**src/rtl/vga_timing_gen.sv**
```systemverilog
`default_nettype none
// ============================================================================
// Module      : vga_timing_gen
// Description : Raster timing generator for VGA-style displays. Produces the
//               pixel column/line counters, registered sync pulses, the
//               visible-area flag and start-of-line / start-of-frame ticks.
//               All outputs come from flops and change together, so the
//               counts, syncs and video_on are always mutually consistent.
//
// Ports       : clk        - pixel-domain clock, rising edge
//               rst_n      - asynchronous active-low reset
//               pix_ce     - pixel clock enable; counters advance only when 1
//               h_count    - current pixel column (0 .. H_TOTAL-1)
//               v_count    - current line (0 .. V_TOTAL-1)
//               hsync      - horizontal sync, active level HS_POL
//               vsync      - vertical sync, active level VS_POL
//               video_on   - 1 while (h_count, v_count) is in the visible area
//               line_tick  - one-cycle pulse on the first cycle of each line
//               frame_tick - one-cycle pulse on the first cycle of each frame
//
// Revision    : 1.0 - initial release
// ============================================================================
module vga_timing_gen #(
    parameter int   H_VIS  = 800,
    parameter int   H_FP   = 40,
    parameter int   H_SYNC = 128,
    parameter int   H_BP   = 88,
    parameter int   V_VIS  = 600,
    parameter int   V_FP   = 1,
    parameter int   V_SYNC = 4,
    parameter int   V_BP   = 23,
    parameter logic HS_POL = 1'b1,
    parameter logic VS_POL = 1'b1
) (
    input  logic        clk,
    input  logic        rst_n,
    input  logic        pix_ce,
    output logic [10:0] h_count,
    output logic [10:0] v_count,
    output logic        hsync,
    output logic        vsync,
    output logic        video_on,
    output logic        line_tick,
    output logic        frame_tick
);

    localparam int H_TOTAL = H_VIS + H_FP + H_SYNC + H_BP;
    localparam int V_TOTAL = V_VIS + V_FP + V_SYNC + V_BP;

    // Region boundaries are kept one bit wider than the counters so that a
    // boundary equal to 2048 still compares correctly.
    localparam logic [11:0] C_H_VIS      = 12'(H_VIS);
    localparam logic [11:0] C_HS_START   = 12'(H_VIS + H_FP);
    localparam logic [11:0] C_HS_END     = 12'(H_VIS + H_FP + H_SYNC);
    localparam logic [11:0] C_V_VIS      = 12'(V_VIS);
    localparam logic [11:0] C_VS_START   = 12'(V_VIS + V_FP);
    localparam logic [11:0] C_VS_END     = 12'(V_VIS + V_FP + V_SYNC);
    localparam logic [10:0] C_H_LAST     = 11'(H_TOTAL - 1);
    localparam logic [10:0] C_V_LAST     = 11'(V_TOTAL - 1);

    // Counters are 11 bits wide, so neither total may exceed 2048.
    if ((H_TOTAL > 2048) || (V_TOTAL > 2048)) begin : g_bad_total
        $error("vga_timing_gen: H_TOTAL and V_TOTAL must not exceed 2048");
    end

    logic [10:0] h_q, h_d;
    logic [10:0] v_q, v_d;
    logic        hsync_q, hsync_d;
    logic        vsync_q, vsync_d;
    logic        video_on_q, video_on_d;
    logic        line_tick_q, line_tick_d;
    logic        frame_tick_q, frame_tick_d;
    logic        h_wrap;
    logic        v_wrap;

    always_comb begin
        h_wrap = (h_q == C_H_LAST);
        v_wrap = (v_q == C_V_LAST);

        h_d = h_q;
        v_d = v_q;
        if (pix_ce) begin
            if (h_wrap) begin
                h_d = '0;
                v_d = v_wrap ? 11'd0 : v_q + 11'd1;
            end else begin
                h_d = h_q + 11'd1;
            end
        end

        // Decoding the *next* counts lets the registered flags line up with
        // the registered counts in the same cycle. With pix_ce low the next
        // counts equal the current ones, so the flags hold naturally.
        hsync_d = (({1'b0, h_d} >= C_HS_START) && ({1'b0, h_d} < C_HS_END))
                  ? HS_POL : ~HS_POL;
        vsync_d = (({1'b0, v_d} >= C_VS_START) && ({1'b0, v_d} < C_VS_END))
                  ? VS_POL : ~VS_POL;
        video_on_d = ({1'b0, h_d} < C_H_VIS) && ({1'b0, v_d} < C_V_VIS);

        // Ticks fire only on the advancing edge that performs the wrap, so a
        // count held at 0 by pix_ce=0 does not stretch the pulse.
        line_tick_d  = pix_ce & h_wrap;
        frame_tick_d = pix_ce & h_wrap & v_wrap;
    end

    always_ff @(posedge clk or negedge rst_n) begin
        if (!rst_n) begin
            h_q          <= '0;
            v_q          <= '0;
            hsync_q      <= ~HS_POL;
            vsync_q      <= ~VS_POL;
            video_on_q   <= 1'b1;    // (0, 0) is inside the visible area
            line_tick_q  <= 1'b0;
            frame_tick_q <= 1'b0;
        end else begin
            h_q          <= h_d;
            v_q          <= v_d;
            hsync_q      <= hsync_d;
            vsync_q      <= vsync_d;
            video_on_q   <= video_on_d;
            line_tick_q  <= line_tick_d;
            frame_tick_q <= frame_tick_d;
        end
    end

    assign h_count    = h_q;
    assign v_count    = v_q;
    assign hsync      = hsync_q;
    assign vsync      = vsync_q;
    assign video_on   = video_on_q;
    assign line_tick  = line_tick_q;
    assign frame_tick = frame_tick_q;

endmodule
`default_nettype wire
```
**config.mk**
```make
export PLATFORM = asap7
export DESIGN_NAME = vga_timing_gen
export DESIGN_NICKNAME = d
export VERILOG_FILES = /design/src/rtl/vga_timing_gen.sv
export SDC_FILE = /design/constraint.sdc
export NUM_CORES = 1
export LEC_CHECK = 0
export BUFFER_PORTS_ARGS = -buffer_cell BUFx2_ASAP7_75t_R
export CORE_MARGIN = 2
export CORE_UTILIZATION = 51
export CORNER = TC
export DETAILED_ROUTE_END_ITERATION = 8
export PLACE_DENSITY = 0.78
export SETUP_SLACK_MARGIN = 15.0
export SYNTH_ARGS = -nofsm -noshare
export SYNTH_HDL_FRONTEND = slang
export SYNTH_SLANG_ARGS = --single-unit
```
**constraint.sdc**
```tcl
# times in ps, capacitances in fF
create_clock -name clk -period 280 [get_ports clk]
set_input_delay 0 -clock clk [delete_from_list [all_inputs] [get_ports clk]]
set_output_delay 0 -clock clk [all_outputs]
set_load 5 [all_outputs]
```
**asap7_excerpts/config.mk**
```make
# Some lines of asap7/config.mk
# The design's config.mk overrides what is set with ?=.
export DONT_USE_CELLS          = *x1p*_ASAP7* *xp*_ASAP7*
export DONT_USE_CELLS          += SDF* ICG*
export IO_PLACER_H             ?= M4
export IO_PLACER_V             ?= M5
export MIN_ROUTING_LAYER       ?= M2
export MIN_CLK_ROUTING_LAYER   ?= M4
export MAX_ROUTING_LAYER       ?= M7
```
**asap7_excerpts/tech.lef**
```lef
# Some lines of asap7/lef/asap7_tech_1x_201209.lef
LAYER M1
  TYPE ROUTING ;
  DIRECTION VERTICAL ;
  PITCH 0.036 ;
  WIDTH 0.018 ;
END M1
LAYER M2
  TYPE ROUTING ;
  DIRECTION HORIZONTAL ;
  WIDTH 0.018 ;
  PITCH 0.045 0.036 ;
END M2
LAYER M3
  TYPE ROUTING ;
  DIRECTION VERTICAL ;
  PITCH 0.036 ;
  WIDTH 0.018 ;
END M3
LAYER M4
  TYPE ROUTING ;
  DIRECTION HORIZONTAL ;
  PITCH 0.048 ;
  WIDTH 0.024 ;
END M4
LAYER M5
  TYPE ROUTING ;
  DIRECTION VERTICAL ;
  PITCH 0.048 ;
  WIDTH 0.024 ;
END M5
LAYER M6
  TYPE ROUTING ;
  DIRECTION HORIZONTAL ;
  PITCH 0.064 ;
  WIDTH 0.032 ;
END M6
LAYER M7
  TYPE ROUTING ;
  DIRECTION VERTICAL ;
  PITCH 0.064 ;
  WIDTH 0.032 ;
  TYPE ROUTING ;
  DIRECTION VERTICAL ;
END M7
# Some lines of asap7/lef/asap7sc7p5t_28_R_1x_220121a.lef
SITE asap7sc7p5t
  CLASS CORE ;
  SIZE 0.054 BY 0.270 ;
END asap7sc7p5t
```
**asap7_excerpts/setRC.tcl**
```tcl
# Some lines of asap7/setRC.tcl
# kohm/um and fF/um, for estimates until the routed wires are extracted.
set_layer_rc -layer M2 -resistance 4.62311E-02 -capacitance 1.84542E-01
set_layer_rc -layer M3 -resistance 3.63251E-02 -capacitance 1.53955E-01
set_layer_rc -layer M4 -resistance 2.03083E-02 -capacitance 1.89434E-01
set_layer_rc -layer M5 -resistance 1.93005E-02 -capacitance 1.71593E-01
set_layer_rc -layer M6 -resistance 1.18619E-02 -capacitance 1.76146E-01
set_layer_rc -layer M7 -resistance 1.25311E-02 -capacitance 1.47030E-01
set_wire_rc -signal -resistance 3.23151E-02 -capacitance 1.73323E-01
set_wire_rc -clock -resistance 5.13971E-02 -capacitance 1.44549E-01
```
**asap7_excerpts/cells.lib**
```liberty
/* An excerpt, not the whole library; the values are those that the flow read. Cells: for some kinds
   of gate, the type with the most instances after synthesis of run 1. Some cells of the worst setup
   path after layout of run 1 are included. Delay tables are given for some arcs of that path. Units
   and nominal conditions, the same in each file, are given once. Other cells, attributes and tables
   are omitted. */
/* asap7/lib/NLDM/asap7sc7p5t_INVBUF_RVT_TT_nldm_220122.lib.gz */
library (asap7sc7p5t_INVBUF_RVT_TT_nldm_211120) {
  delay_model : table_lookup;
  capacitive_load_unit (1,ff);
  leakage_power_unit : "1pW";
  time_unit : "1ps";
  voltage_unit : "1V";
  nom_temperature : 25;
  nom_voltage : 0.7;
  operating_conditions (PVT_0P7V_25C) {
    process : 1;
    temperature : 25;
    voltage : 0.7;
  }
  cell (INVx1_ASAP7_75t_R) {
    area : 0.04374;
    leakage_power () {
      value : 51.1588;
    }
    pin (Y) {
      direction : output;
      function : "!A";
    }
    pin (A) {
      direction : input;
      capacitance : 0.619928;
    }
  }
}
/* asap7/lib/NLDM/asap7sc7p5t_OA_RVT_TT_nldm_211120.lib.gz */
library (asap7sc7p5t_OA_RVT_TT_nldm_211120) {
  lu_table_template (delay_template_7x7_x1) {
    variable_1 : input_net_transition;
    variable_2 : total_output_net_capacitance;
  }
  cell (OA31x2_ASAP7_75t_R) {
    area : 0.2187;
    pin (Y) {
      direction : output;
      function : "(A1 * B1) + (A2 * B1) + (A3 * B1)";
      timing () {
        related_pin : "A1";
        timing_sense : positive_unate;
        timing_type : combinational;
        cell_fall (delay_template_7x7_x1) {
          index_1 ("5, 10, 20, 40, 80, 160, 320");
          index_2 ("1.44, 2.88, 5.76, 11.52, 23.04, 46.08, 92.16");
          values ( \
            "24.3715, 27.9134, 33.7239, 43.8603, 62.9406, 100.468, 175.314", \
            "25.5428, 29.086, 34.9003, 45.0631, 64.1225, 101.648, 176.495", \
            "27.5738, 31.1064, 36.925, 47.0747, 66.1592, 103.678, 178.527", \
            "31.0092, 34.6143, 40.5033, 50.7221, 69.6559, 107.182, 182.02", \
            "35.7742, 39.5231, 45.6034, 55.977, 75.1984, 112.774, 187.59", \
            "42.3209, 46.3476, 52.7289, 63.3555, 82.7643, 120.439, 195.324", \
            "50.1912, 54.6894, 61.642, 72.7263, 92.3976, 130.247, 205.246" \
          );
        }
      }
    }
    pin (A1) {
      direction : input;
      capacitance : 0.881756;
    }
    pin (A2) {
      direction : input;
      capacitance : 0.886317;
    }
    pin (A3) {
      direction : input;
      capacitance : 1.06364;
    }
    pin (B1) {
      direction : input;
      capacitance : 0.5018;
    }
  }
}
/* asap7/lib/NLDM/asap7sc7p5t_SEQ_RVT_TT_nldm_220123.lib */
library (asap7sc7p5t_SEQ_RVT_TT_nldm_220123) {
  cell (DFFASRHQNx1_ASAP7_75t_R) {
    area : 0.37908;
    leakage_power () {
      value : 288.555;
    }
    pin (QN) {
      direction : output;
      function : "IQN";
    }
    pin (CLK) {
      direction : input;
      capacitance : 0.462899;
    }
    pin (D) {
      direction : input;
      capacitance : 0.561679;
    }
    pin (RESETN) {
      direction : input;
      capacitance : 0.73979;
    }
    pin (SETN) {
      direction : input;
      capacitance : 1.07945;
    }
    ff (IQN,IQNN) {
      clear : "!SETN";
      clocked_on : "CLK";
      next_state : "!D";
      preset : "!RESETN";
    }
  }
}
/* asap7/lib/NLDM/asap7sc7p5t_SIMPLE_RVT_TT_nldm_211120.lib.gz */
library (asap7sc7p5t_SIMPLE_RVT_TT_nldm_211120) {
  lu_table_template (delay_template_7x7_x1) {
    variable_1 : input_net_transition;
    variable_2 : total_output_net_capacitance;
  }
  cell (NOR2x1_ASAP7_75t_R) {
    area : 0.08748;
    pin (Y) {
      direction : output;
      function : "(!A * !B)";
      timing () {
        related_pin : "A";
        timing_sense : negative_unate;
        timing_type : combinational;
        cell_rise (delay_template_7x7_x1) {
          index_1 ("5, 10, 20, 40, 80, 160, 320");
          index_2 ("0.72, 1.44, 2.88, 5.76, 11.52, 23.04, 46.08");
          values ( \
            "9.49606, 12.3667, 18.0219, 29.2492, 51.6506, 96.4158, 185.878", \
            "11.0345, 13.9278, 19.6124, 30.8605, 53.2708, 98.0424, 187.542", \
            "13.4771, 16.6966, 22.4117, 33.688, 56.1423, 100.93, 190.424", \
            "16.7342, 20.6124, 27.3509, 39.1046, 61.6119, 106.296, 196.011", \
            "20.8504, 25.9927, 34.468, 48.3573, 72.3288, 116.989, 206.751", \
            "25.2769, 32.434, 43.7216, 61.7229, 90.5384, 138.6, 228.136", \
            "29.8446, 39.6717, 55.2448, 79.5158, 115.908, 174.668, 271.132" \
          );
        }
      }
    }
    pin (A) {
      direction : input;
      capacitance : 1.00136;
    }
    pin (B) {
      direction : input;
      capacitance : 1.01718;
    }
  }
  cell (OR3x1_ASAP7_75t_R) {
    area : 0.08748;
    leakage_power () {
      value : 98.7865;
    }
    pin (Y) {
      direction : output;
      function : "(A) + (B) + (C)";
    }
    pin (A) {
      direction : input;
      capacitance : 0.591509;
    }
    pin (B) {
      direction : input;
      capacitance : 0.553062;
    }
    pin (C) {
      direction : input;
      capacitance : 0.553348;
    }
  }
  cell (OR3x2_ASAP7_75t_R) {
    area : 0.10206;
    pin (Y) {
      direction : output;
      function : "(A) + (B) + (C)";
      timing () {
        related_pin : "B";
        timing_sense : positive_unate;
        timing_type : combinational;
        cell_fall (delay_template_7x7_x1) {
          index_1 ("5, 10, 20, 40, 80, 160, 320");
          index_2 ("1.44, 2.88, 5.76, 11.52, 23.04, 46.08, 92.16");
          values ( \
            "34.2486, 38.3978, 45.0231, 56.0311, 75.8, 113.653, 188.683", \
            "35.4206, 39.5707, 46.188, 57.2336, 76.9991, 114.833, 189.881", \
            "37.7936, 41.9452, 48.5763, 59.6367, 79.4103, 117.25, 192.278", \
            "42.6835, 46.7935, 53.415, 64.4207, 84.1853, 122.031, 197.049", \
            "50.7643, 55.0868, 61.9103, 73.1987, 93.076, 130.97, 205.968", \
            "62.7933, 67.4338, 74.4996, 86.0082, 106.103, 144.356, 219.366", \
            "81.022, 86.0002, 93.5803, 105.477, 125.958, 164.139, 239.452" \
          );
        }
      }
    }
    pin (A) {
      direction : input;
      capacitance : 0.59146;
    }
    pin (B) {
      direction : input;
      capacitance : 0.551112;
    }
    pin (C) {
      direction : input;
      capacitance : 0.58047;
    }
  }
}
```
# Yosys cells after proc, flatten, opt, wreduce, memory -nomap -nowiden
# Index checks and enable logic that the tools add are counted.
# classes
n_addsub	2
order_cmp	6
n_eq_ne	2
mux	7
bitwise_logic	2
reduce_logical	3
# op_table
cell	count
11-bit two-way mux	5
11-bit by 10-bit less-than comparator with 1-bit output, second input constant	4
11-bit by 1-bit adder with 11-bit output, second input constant	2
11-bit by 10-bit greater-or-equal comparator with 1-bit output, second input constant	2
11-bit by 10-bit equality test with 1-bit output, second input constant	1
11-bit equality test, second input constant	1
1-bit logical AND	3
1-bit AND	2
1-bit two-way mux	2
# totals
reg_bits	27
in_bits	3
output_inout_bits	27
elab_cells	29

# Depth between registers and ports, before layout
# Gate-level depths: netlist of run 1.
# logic_depth
word_depth	7
mapped_depth	9
depth_no_buf	7

# Worst setup path before layout of run 1
# OpenSTA, ideal clock, no wires.
# synth_path
path_type	flip-flop to flip-flop
start	register h_q[3] (netlist: h_count[3])
end	register vsync_q (netlist: vsync)
setup_time_ps	20.2
arrival_ps	294.5
t_required_ps	259.8
path_slack_ps	-34.7
stages_incl_launch_ff	8
path_buffers	1
cell_sequence	DFFASRHQNx1 > OR3x1 > OR3x2 > BUFx6f > OR5x1 > OA21x2 > OR4x1 > NOR2x1
# synth_via
elab_chain_cells	6
elab_cells_between_ends	7
classes_between	order compare (2); eq/ne (1); mux (3); reduce/logical (1)
# synth_rtl
item	line_no	source
from (decl)	66	logic [10:0] h_q, h_d;
from (signal assigned)	108	h_q <= '0;
from (signal assigned)	116	h_q <= h_d;
11-bit equality test *	77	h_wrap = (h_q == C_H_LAST);
11-bit two-way mux *	83	if (h_wrap) begin
11-bit two-way mux *	82	if (pix_ce) begin
11-bit by 10-bit greater-or-equal comparator with 1-bit output or 11-bit by 10-bit less-than comparator with 1-bit output (tied branches)	96	vsync_d = (({1'b0, v_d} >= C_VS_START) && ({1'b0, v_d} < C_VS_END))
1-bit logical AND *	96	
1-bit two-way mux *	97	? VS_POL : ~VS_POL;
via vsync_d	69	logic vsync_q, vsync_d;
to (signal assigned)	111	vsync_q <= ~VS_POL;
to (signal assigned)	119	vsync_q <= vsync_d;
to (decl)	69	
# The timed path passes the listed nets; every way through them passes the cells marked *.

# Final worst setup path of run 1
# layout_path
start	register h_q[2] (netlist: h_count[2])
end	register vsync_q (netlist: vsync)
# Same word-level chain as after synthesis.

# Use of the excerpt's cells after synthesis of run 1
# synth_cells_by_type
lib_cell	count	area_um2
INVx1	31	1.356
DFFASRHQNx1	27	10.235
OR3x1	14	1.225
NOR2x1	9	0.787
OA31x2	5	1.094
OR3x2	1	0.102
types not in the excerpt (29)	87	9.885
all cells	174	24.684

# Slew, load and delay along the final worst setup path of run 1
# With extracted wires. A load is pins plus wire; the timer also models wire resistance, so a delay can differ from the table's value at that load.
# layout_path_start
path_type	flip-flop to flip-flop
launch_clk_at_ps	51.8
# layout_path_arcs
lib_cell	pins	edges	input_wire_delay_ps	in_slew_ps	load_fF	cell_delay_ps	t_out_ps
DFFASRHQNx1	CLK->QN	rise->fall	0.0	44.8	1.39	69.4	121.3
OR3x1	B->Y	fall->fall	0.1	27.2	2.59	40.8	162.1
OR3x2	B->Y	fall->fall	0.3	25.2	6.58	50.9	213.2
OA31x2	A1->Y	fall->fall	1.1	34.0	1.67	30.5	244.8
OR4x1	C->Y	fall->fall	0.1	14.2	0.95	39.1	284.1
OR4x1	C->Y	fall->fall	0.1	15.5	2.03	44.8	328.9
NOR2x1	A->Y	fall->rise	0.3	23.9	0.65	13.8	343.0
# layout_capture
arrival_ps	343.0
t_required_ps	315.4
path_slack_ps	-27.7

==> impl_metrics.env, run 1 <==
export IMPL_drt_wl_total_um=546
export IMPL_coreArea_um2=46.29
export IMPL_cts_tree="built"
export IMPL_clk_path_buf_depth=2
export IMPL_ios=30
export IMPL_fin_skew_ps=5.536
export IMPL_slowest_stage="DFFASRHQNx1"
export IMPL_first_pass_iters=3
export IMPL_synthFlopType="DFFASRHQNx1"
export IMPL_clk_latency_ps=52
export IMPL_worstPathMaxFanout=8
export IMPL_netlist_cell_type_count=35
export IMPL_syn_mean_instance_area_um2=0.1419
export IMPL_ant_nets=0
export IMPL_synth_comb_area_leader="simple AND/OR/NAND/NOR gates"
export IMPL_rsz0062_at_grt="true"
export IMPL_fin_setup_tns_ps=-71.06
export IMPL_critPathBufInv=0
export IMPL_synth_common_cells="INVx1 (31), DFFASRHQNx1 (27), OR3x1 (14)"
export IMPL_dp_slack_ps=-21.92
export IMPL_vdd_drop_max_mv=4.117
export IMPL_routedWlPerCell_um=1.640
export IMPL_cts_buffers=3
export IMPL_synth_compound_area_share_pct=12.40
export IMPL_yosys_area_share_adder_pct=0
export IMPL_syn_area_um2=24.68
export IMPL_maxSlewHeadroom_pct=62.64
export IMPL_outcome="finished, violations left"
export IMPL_start_kind="flop"
export IMPL_cp_common_cell="OR4x1"
export IMPL_ctsHtreeMaxLevel=1
export IMPL_tightest_slew_ps=119.5
export IMPL_fin_ws_ps=-27.67
export IMPL_track_usage_pct=5.205
export IMPL_rows=25
export IMPL_dpl_hpwl_um=417.1
export IMPL_die_x_um=10.96
export IMPL_critPathArrivalTime_ps=343
export IMPL_cpPeakStageDelay_ps=69
export IMPL_io_buffers=29
export IMPL_initial_utilization_pct=53.32
export IMPL_period_share_pct=109.9
export IMPL_root_buffer="BUFx2"
export IMPL_via_per_inst=6.186
export IMPL_synth_top_cell_area_share_pct=41.46
export IMPL_yosysTopAreaCell="DFFASRHQNx1"
export IMPL_synthCells=174
export IMPL_synth_seq_cells=27
export IMPL_holdCritPathClass="primary input to async pin"
export IMPL_crit_path_end_kind="flop"
export IMPL_synth_simple_area_share_pct=29.47
export IMPL_yosys_cell_count_top_type="INVx1"
export IMPL_synth_yosys_seq_area_share_pct=41.46
export IMPL_area_growth_pct=38.57
export IMPL_yosysWarnings=1
export IMPL_critPathTopFamily="simple AND/OR/NAND/NOR gates"
export IMPL_period_needed_ps=307.7
export IMPL_async_flop_share_pct=100.0
export IMPL_drv_slew=0
export IMPL_drc=0
export IMPL_final_hold_violation_count=0
export IMPL_drt_iter0_drc=47
export IMPL_synthXorXnorAreaFrac_pct=6.556
export IMPL_drive_above_1_share_pct=45.94
export IMPL_die_h_um=10.96
export IMPL_violations="negative setup slack"
export IMPL_grt_first_pass_wirelength_um=840
export IMPL_worstSetupPathType="flop to flop"
export IMPL_p_leak_nw=29.52
export IMPL_required_ps=315
export IMPL_ys_top_cells_by_area="DFFASRHQNx1 (41%), XNOR2x2 (5.8%), INVx1 (5.5%), OR3x1 (5.0%), OA31x2 (4.4%)"
export IMPL_grt_overflow=0
export IMPL_clkTransAtPathRegs_ps=45
export IMPL_vias=2060
export IMPL_antenna_cells=0
export IMPL_powerDensity_mw_per_mm2=14650
export IMPL_die_area_um2=120.1
export IMPL_max_freq_ghz=3.250
export IMPL_path_cells="OR3x1, OR3x2, OA31x2, OR4x1, OR4x1, NOR2x1"
export IMPL_first_global_vias=1849
export IMPL_place_gp_congestion=0.5337
export IMPL_clock_sinks=27
export IMPL_grt_max_degree=28
export IMPL_nets=287
export IMPL_stdcell_area_um2=34.20
export IMPL_post_dp_cell_area_um2=32.40
export IMPL_drv_cap=0
export IMPL_finalSetupViolCount=5
[layer usage]
metal	global-route usage (%)	wire length, um	share of wire, %	up-vias
M1	-	-	-	784
M2	10.50	180	33	1114
M3	11.38	284	52	139
M4	1.980	68	12	23
M5	1.154	12	2.2	0
M6	0	0	0	0
M7	0	0	0	-
[state kept, by name, summed over array words and instances (netlist names)]
register    cells
h_count        11
frame_tick      1
line_tick       1
hsync           1
vsync           1
video_on        1
v_count        11
[per-stage QoR]
step | total power [mW] | utilization [%] | std cells | hold slack [ps]
2_1_floorplan | 0.3452 | - | 200 | -26.67
5_1_grt | 0.5169 | 73.89 | 333 | 5.321
3_5_place_dp | 0.4214 | 69.98 | 315 | 23.31
6_report | 0.5011 | 73.89 | 333 | 3.854
3_3_place_gp | 0.4193 | 69.98 | 315 | 23.23
4_1_cts | 0.4784 | 72.38 | 326 | 5.370
[worst paths after layout]
kind                       startpoint  slack, ps         end  depth (start not counted)
max reg2reg                h_count[2]        -28       vsync                          6
min                             rst_n          4  frame_tick                          4
max in group asynchronous       rst_n        217    video_on                          4
min reg2reg                v_count[6]         87  v_count[6]                          3
min in group clk               pix_ce          7  h_count[0]                          4
max                        h_count[2]        -28       vsync                          6
[report_power, final]
group	leakage [nW]	total (mW)	switching, mW	internal, mW
Clock	0.273	0.0476	0.0329	0.0147
Combinational	24.6	0.302	0.158	0.144
Sequential	4.68	0.152	0.0223	0.129
Total	29.5	0.501	0.213	0.288
[logic make-up (layout without fill, tap and decap cells)]
group,Yosys count,in the layout
simple gates,73,75
buf+inv,41,122
flops,27,27
compound gates,22,22
xor+xnor,10,10
other cells,1,27
[cell type report]
type	count	area, um^2
timing repair buffer	85	7.173
sequential	27	10.24
tie	27	1.181
tap	50	1.458
fill	245	12.09
multi-input combinational	107	12.38
inverter	33	1.487
clock buffer	4	0.2916
[layout by cell type (no fill, tap or decap), drive strengths merged]
master / n
BUF: 89
INV: 33
DFFASRHQN: 27
TIEHI: 27
OR3: 15
XNOR2: 10
OR4: 10
NOR2: 9
AND4: 9
AND2: 7
NAND2: 7
AND5: 6
AO21: 6
OA31: 5
OAI21: 4
AND3: 4
OR2: 3
NOR3: 3
OR5: 2
AOI21: 2
AO31: 1
OA21: 1
AO22: 1
OA22: 1
OA211: 1
[what timing repair did]
action	in CTS	in global routing
endpoints found under the setup margin	6	9
cloned	1	1
pin swaps	8	9
gates resized for setup	3	1
hold buffers	5	0
endpoints found under the hold margin	29	0
setup buffers	1	7
[tightest hold or removal path, stage by stage]
cell and delay (ps):
BUFx2 13, BUFx2 16, BUFx2 16, BUFx2 52
No activity file was read; power rests on OpenSTA's default activity.
==> run 2: changes to the inputs <==
Settings changed: CORE_UTILIZATION 51 to 57, GPL_TIMING_DRIVEN set to 1, PLACE_DENSITY 0.78 to 0.82.
Clock period 280 ps to 310 ps, I/O delays scaled along.
==> run 2 against run 1 <==
Net effect: largest power group unchanged; via count shrank 0.29%; design area shrank 4.4%; count of clock-buffer cells in the layout is the same; maximum frequency shrank 0.75%; sequential share of layout area grew 1.4 points; clock skew shrank 0.21 ps; the flow now finishes without violations; flip-flop and latch count is the same; combinational power shrank 13%; total power shrank 11%; sequential power shrank 9%.
==> impl_metrics.env, run 2 (same netlist as run 1, synthesis figures left out) <==
export IMPL_finish_utilization_pct=81.23
export IMPL_die_h_um=10.58
export IMPL_drv_cap=0
export IMPL_max_freq_ghz=3.226
export IMPL_pwr_share_comb_pct=58.8
export IMPL_fin_ws_ps=0.002054
export IMPL_tightest_slew_ps=118.5
export IMPL_routedWlPerCell_um=1.865
export IMPL_clk_latency_ps=52
export IMPL_required_ps=364
export IMPL_die_area_um2=111.9
export IMPL_critPathArrivalTime_ps=364
export IMPL_fin_skew_ps=5.325
export IMPL_ios=30
export IMPL_final_common_cell="BUFx2"
export IMPL_p_switching_mw=0.1956
export IMPL_clk_path_buf_depth=2
export IMPL_p_leak_nw=26.68
export IMPL_clkPwrFrac_pct=9.9
export IMPL_outcome="finished, final reports clean"
export IMPL_internal_power_mw=0.2493
export IMPL_drt_wl_total_um=582
export IMPL_cts_tree="built"
export IMPL_critPathTopFamily="simple AND/OR/NAND/NOR gates"
export IMPL_initial_utilization_pct=61.34
export IMPL_worstPathMaxFanout=5
export IMPL_worstSetupPathType="flop to flop"
export IMPL_rsz0062_at_grt="true"
export IMPL_coreArea_um2=40.24
export IMPL_io_buffers=29
export IMPL_place_gp_congestion=0.5254
export IMPL_drive_above_1_share_pct=43.23
export IMPL_final_hold_violation_count=0
export IMPL_n_fill_cell=176
export IMPL_vias=2054
export IMPL_cpPeakStageDelay_ps=72
export IMPL_vdd_drop_max_mv=3.960
export IMPL_die_x_um=10.58
export IMPL_antenna_cells=0
export IMPL_period_share_pct=100.0
export IMPL_area_growth_pct=32.43
export IMPL_start_kind="flop"
export IMPL_path_cells="OR3x2, BUFx6f, OR3x1, BUFx3, OA31x2, OA22x2, OA211x2, AND3x2"
export IMPL_final_cell_mix="BUFx2 (38), INVx1 (30), BUFx3 (30), DFFASRHQNx1 (27), TIEHIx1 (27)"
export IMPL_clkTransAtPathRegs_ps=46
export IMPL_first_global_vias=1904
export IMPL_drc=0
export IMPL_critPathBufInv=2
export IMPL_powerDensity_mw_per_mm2=13610
export IMPL_holdCritPathClass="primary input to async pin"
export IMPL_clock_sinks=27
export IMPL_dp_slack_ps=1.163
export IMPL_grt_max_degree=28
export IMPL_drt_iter0_drc=36
export IMPL_rrSetupSlack_ps=0.002
export IMPL_swShare_pct=43.96
export IMPL_drv_slew=0
export IMPL_ant_nets=0
export IMPL_cts_buffers=3
export IMPL_slowest_stage="DFFASRHQNx1"
export IMPL_root_buffer="BUFx2"
export IMPL_via_per_inst=6.583
export IMPL_grt_overflow=0
export IMPL_maxSlewHeadroom_pct=62.96
export IMPL_crit_path_end_kind="flop"
export IMPL_seqPwrFrac_pct=31.3
export IMPL_grt_first_pass_wirelength_um=898
export IMPL_ctsHtreeMaxLevel=1
export IMPL_track_usage_pct=6.084
export IMPL_period_needed_ps=310.0
export IMPL_finalSetupViolCount=0
export IMPL_rows=23
export IMPL_dpl_hpwl_um=416.7
export IMPL_first_pass_iters=4
export IMPL_nets=270
==> run 2: cell count changes in the layout (fill, tap and decap cells not counted), sizes merged <==
cell and delta:
BUF -18, OR3 +1
==> run 2: worst min-delay path: cells and delay by family <==
| kind | cells | cell delay [ps] |
|---|---|---|
| buffers and inverters | 4 | 100 |
==> run 2: routing by layer <==
layer / routed length, um / part of all wire, % / up-vias / GRT usage (%)
M7: 0 / 0 / - / 0
M6: 0 / 0 / 0 / 0
M5: 12 / 2.1 / 0 / 1.118
M4: 72 / 12 / 19 / 1.884
M3: 302 / 52 / 183 / 13.43
M2: 194 / 33 / 1098 / 12.72
M1: - / - / 754 / -
==> run 2: stage by stage <==
step / cells / hold slack (ps) / instance area [um^2] / setup TNS, ps / total power [mW]
6_report: 312 / 5.138 / 32.69 / 0 / 0.4450
5_1_grt: 312 / 5.065 / 32.69 / -5.586 / 0.4584
4_1_cts: 308 / 5.082 / 32.13 / 0 / 0.4353
3_5_place_dp: 292 / 23.40 / 30.50 / 0 / 0.3754
3_3_place_gp: 292 / 22.65 / 30.50 / 0 / 0.3703
2_1_floorplan: 200 / -26.67 / 25.84 / -4.344 / 0.3117
==> run 2: path summary, 6_finish.rpt <==
path,startpoint,cells after the start,to
setup / recovery,h_count[3],8,video_on
hold / removal,rst_n,4,hsync
setup reg to reg,h_count[3],8,video_on
hold reg to reg,v_count[6],2,v_count[6]
max in group asynchronous,rst_n,4,video_on
min in group clk,pix_ce,4,h_count[0]
==> run 2: what timing repair did <==
item | CTS | global route
endpoints found under the hold margin | 29 | 0
hold buffers | 5 | 0
gates resized for setup | 5 | 3
gates cloned | 2 | 1
pin swaps | 5 | 7
setup endpoints to repair | 2 | 3
setup buffers | 5 | 4
==> run 2: layout make-up <==
class                   count  area, um^2  area share, %
flip-flops and latches     27       10.24          31.31
well taps                  46       1.341          4.103
multi-input cells         108       12.61          38.58
clock buffers               4      0.2916         0.8921
repair buffers             67       5.540          16.95
tie cells                  27       1.181          3.613
inverters                  33       1.487          4.550
==> run 2: power groups by stage <==
stage          Sequential, mW  Clock [mW]  Combinational, mW
2_1_floorplan           0.142           0              0.170
3_3_place_gp            0.140           0              0.231
3_5_place_dp            0.141           0              0.234
4_1_cts                 0.138      0.0434              0.254
6_report                0.139      0.0439              0.262
5_1_grt                 0.141      0.0462              0.271
==> run 3: changes to the inputs <==
Settings changed: SETUP_SLACK_MARGIN 15.0 to not set.
==> run 3 against run 2 <==
Net effect: the flow now finishes with violations (negative setup slack); cell count down 1.6%; non-clock buffer count down 4; count of clock-buffer cells in the layout unchanged; first-iteration DRC count increased by 14%; combinational power fell by 5%; sequential share of layout area increased by 0.71 points; flip-flop and latch count is the same; via count down 2.9%; register-to-register slack is essentially flat; critical path depth unchanged; worst hold slack lost 0.16 ps; die area stayed put.
==> impl_metrics.env, run 3 (same netlist as run 1, synthesis figures left out) <==
export IMPL_outcome="finished, violations left"
export IMPL_violations="negative setup slack"
export IMPL_fin_skew_ps=5.803
export IMPL_nets=265
export IMPL_first_global_vias=1814
export IMPL_first_pass_iters=4
export IMPL_routedWlPerCell_um=1.827
export IMPL_drv_cap=0
export IMPL_rows=23
export IMPL_place_gp_congestion=0.5321
export IMPL_finalSetupViolCount=1
export IMPL_swShare_pct=44.18
export IMPL_slowest_stage="DFFASRHQNx1"
export IMPL_clk_path_buf_depth=2
export IMPL_r2r_cells=8
export IMPL_start_kind="flop"
export IMPL_fin_setup_tns_ps=-0.2241
export IMPL_grt_first_pass_wirelength_um=849
export IMPL_ctsHtreeMaxLevel=1
export IMPL_period_needed_ps=310.2
export IMPL_track_usage_pct=5.750
export IMPL_cts_tree="built"
export IMPL_path_cells="OR3x2, BUFx6f, NOR3x2, BUFx6f, AND4x1, OR3x1, OA211x2, AND3x2"
export IMPL_clk_latency_ps=51
export IMPL_ant_nets=0
export IMPL_drv_slew=0
export IMPL_post_dp_cell_area_um2=30.41
export IMPL_required_ps=345
export IMPL_grt_overflow=0
export IMPL_drc=0
export IMPL_drive_above_1_share_pct=41.38
export IMPL_max_freq_ghz=3.223
export IMPL_p_switching_mw=0.1881
export IMPL_p_leak_nw=25.63
export IMPL_maxSlewHeadroom_pct=64.18
export IMPL_critPathTopFamily="simple AND/OR/NAND/NOR gates"
export IMPL_tightest_slew_ps=114.6
export IMPL_area_growth_pct=29.47
export IMPL_stdcell_area_um2=31.96
export IMPL_reg2reg_from="h_count[3]"
export IMPL_pwr_share_comb_pct=58.2
export IMPL_n_fill_cell=189
export IMPL_die_h_um=10.58
export IMPL_grt_max_degree=28
export IMPL_clkTransAtPathRegs_ps=44
export IMPL_vias=1994
export IMPL_clock_sinks=27
export IMPL_cts_buffers=3
export IMPL_cp_common_cell="BUFx6f"
export IMPL_drt_iter0_drc=41
export IMPL_critPathArrivalTime_ps=345
export IMPL_regToRegEndpoint="video_on"
export IMPL_die_area_um2=111.9
export IMPL_antenna_cells=0
export IMPL_clkPwrFrac_pct=9.9
export IMPL_io_buffers=29
export IMPL_coreArea_um2=40.24
export IMPL_cpPeakStageDelay_ps=70
export IMPL_internal_power_mw=0.2376
export IMPL_final_hold_violation_count=0
export IMPL_period_share_pct=100.1
export IMPL_via_per_inst=6.495
export IMPL_die_x_um=10.58
export IMPL_final_common_cell="BUFx2"
export IMPL_worstPathMaxFanout=9
export IMPL_worstSetupPathType="flop to flop"
export IMPL_critPathBufInv=2
export IMPL_power_mw=0.4257
export IMPL_final_cell_mix="BUFx2 (39), INVx1 (30), DFFASRHQNx1 (27), TIEHIx1 (27), BUFx3 (26)"
export IMPL_holdCritPathClass="primary input to async pin"
export IMPL_root_buffer="BUFx2"
export IMPL_rsz0062_at_grt="true"
export IMPL_fin_ws_ps=-0.2241
export IMPL_dpl_hpwl_um=438.3
export IMPL_powerDensity_mw_per_mm2=13320
export IMPL_vdd_drop_max_mv=3.661
export IMPL_crit_path_end_kind="flop"
export IMPL_ios=30
export IMPL_seqPwrFrac_pct=31.9
export IMPL_drt_wl_total_um=561
export IMPL_rrSetupSlack_ps=-0.2
export IMPL_initial_utilization_pct=61.34
-- run 3: cell types whose count changed in the layout (fill, tap and decap cells not counted) --
cell,change
BUFx3,-4
OR4x1,+2
OR4x2,-2
AND3x2,+1
AND3x4,-1
AND4x1,+1
AND4x2,-1
BUFx2,+1
BUFx6f,-1
NOR3x1,-1
-- run 3: how the worst max path moves through the flow --
stage / startpoint / endpoint / slack (ps) / depth (start not counted)
6_report: h_count[3] / video_on / -0.2 / 8
5_1_grt: h_count[3] / video_on / -4 / 8
4_1_cts: h_count[3] / vsync / 3 / 6
3_5_place_dp: h_count[5] / video_on / 6 / 6
3_3_place_gp: h_count[5] / video_on / 9 / 6
2_1_floorplan: h_count[3] / vsync / -5 / 7
-- run 3: stage by stage --
stage / hold slack (ps) / utilization [%] / setup WS, ps / instances
after floorplan: -26.67 / - / -4.691 / 200
after CTS: 6.380 / 77.86 / 3.216 / 303
after detailed placement: 22.87 / 75.58 / 6.388 / 291
after global routing: 8.154 / 79.42 / -3.940 / 307
final: 4.981 / 79.42 / -0.2241 / 307
after global placement: 22.44 / 75.58 / 9.381 / 291
-- run 3: metal layers --
metal	vias to the layer above	GRT usage (%)	wire length, um
M1	741	-	-
M6	0	0	0
M2	1083	12.14	187
M7	-	0	0
M3	155	12.41	298
M5	0	1.118	10
M4	15	1.957	65
-- run 3: what timing repair did --
action	CTS	global route
gates cloned	1	1
setup endpoints to repair	2	2
setup buffers	1	3
pin swaps	1	6
resized for setup	0	4
hold endpoints to repair	29	0
hold buffers	6	0
-- run 3: power by group through the flow --
stage	logic, mW	registers [mW]	clock network (mW)
2_1_floorplan	0.170	0.142	0
3_3_place_gp	0.224	0.138	0
3_5_place_dp	0.228	0.139	0
4_1_cts	0.236	0.135	0.0429
5_1_grt	0.255	0.137	0.0455
6_report	0.248	0.136	0.0422
-- run 3: final cells by class --
type                    instances  area, um^2  area share [%]
multi-input cells             107       12.31           38.50
repair buffers                 63       5.118           16.01
flip-flops and latches         27       10.24           32.03
tie cells                      27       1.181           3.695
clock buffers                   4      0.2916          0.9124
inverters                      33       1.487           4.653
well taps                      46       1.341           4.197
-- run 3: worst register-to-register path: cells and delay by family, from the launching register on --
family,cells,stage delay [ps]
buf+inv,2,49
compound gates,1,28
simple gates,5,148
flops,1,70
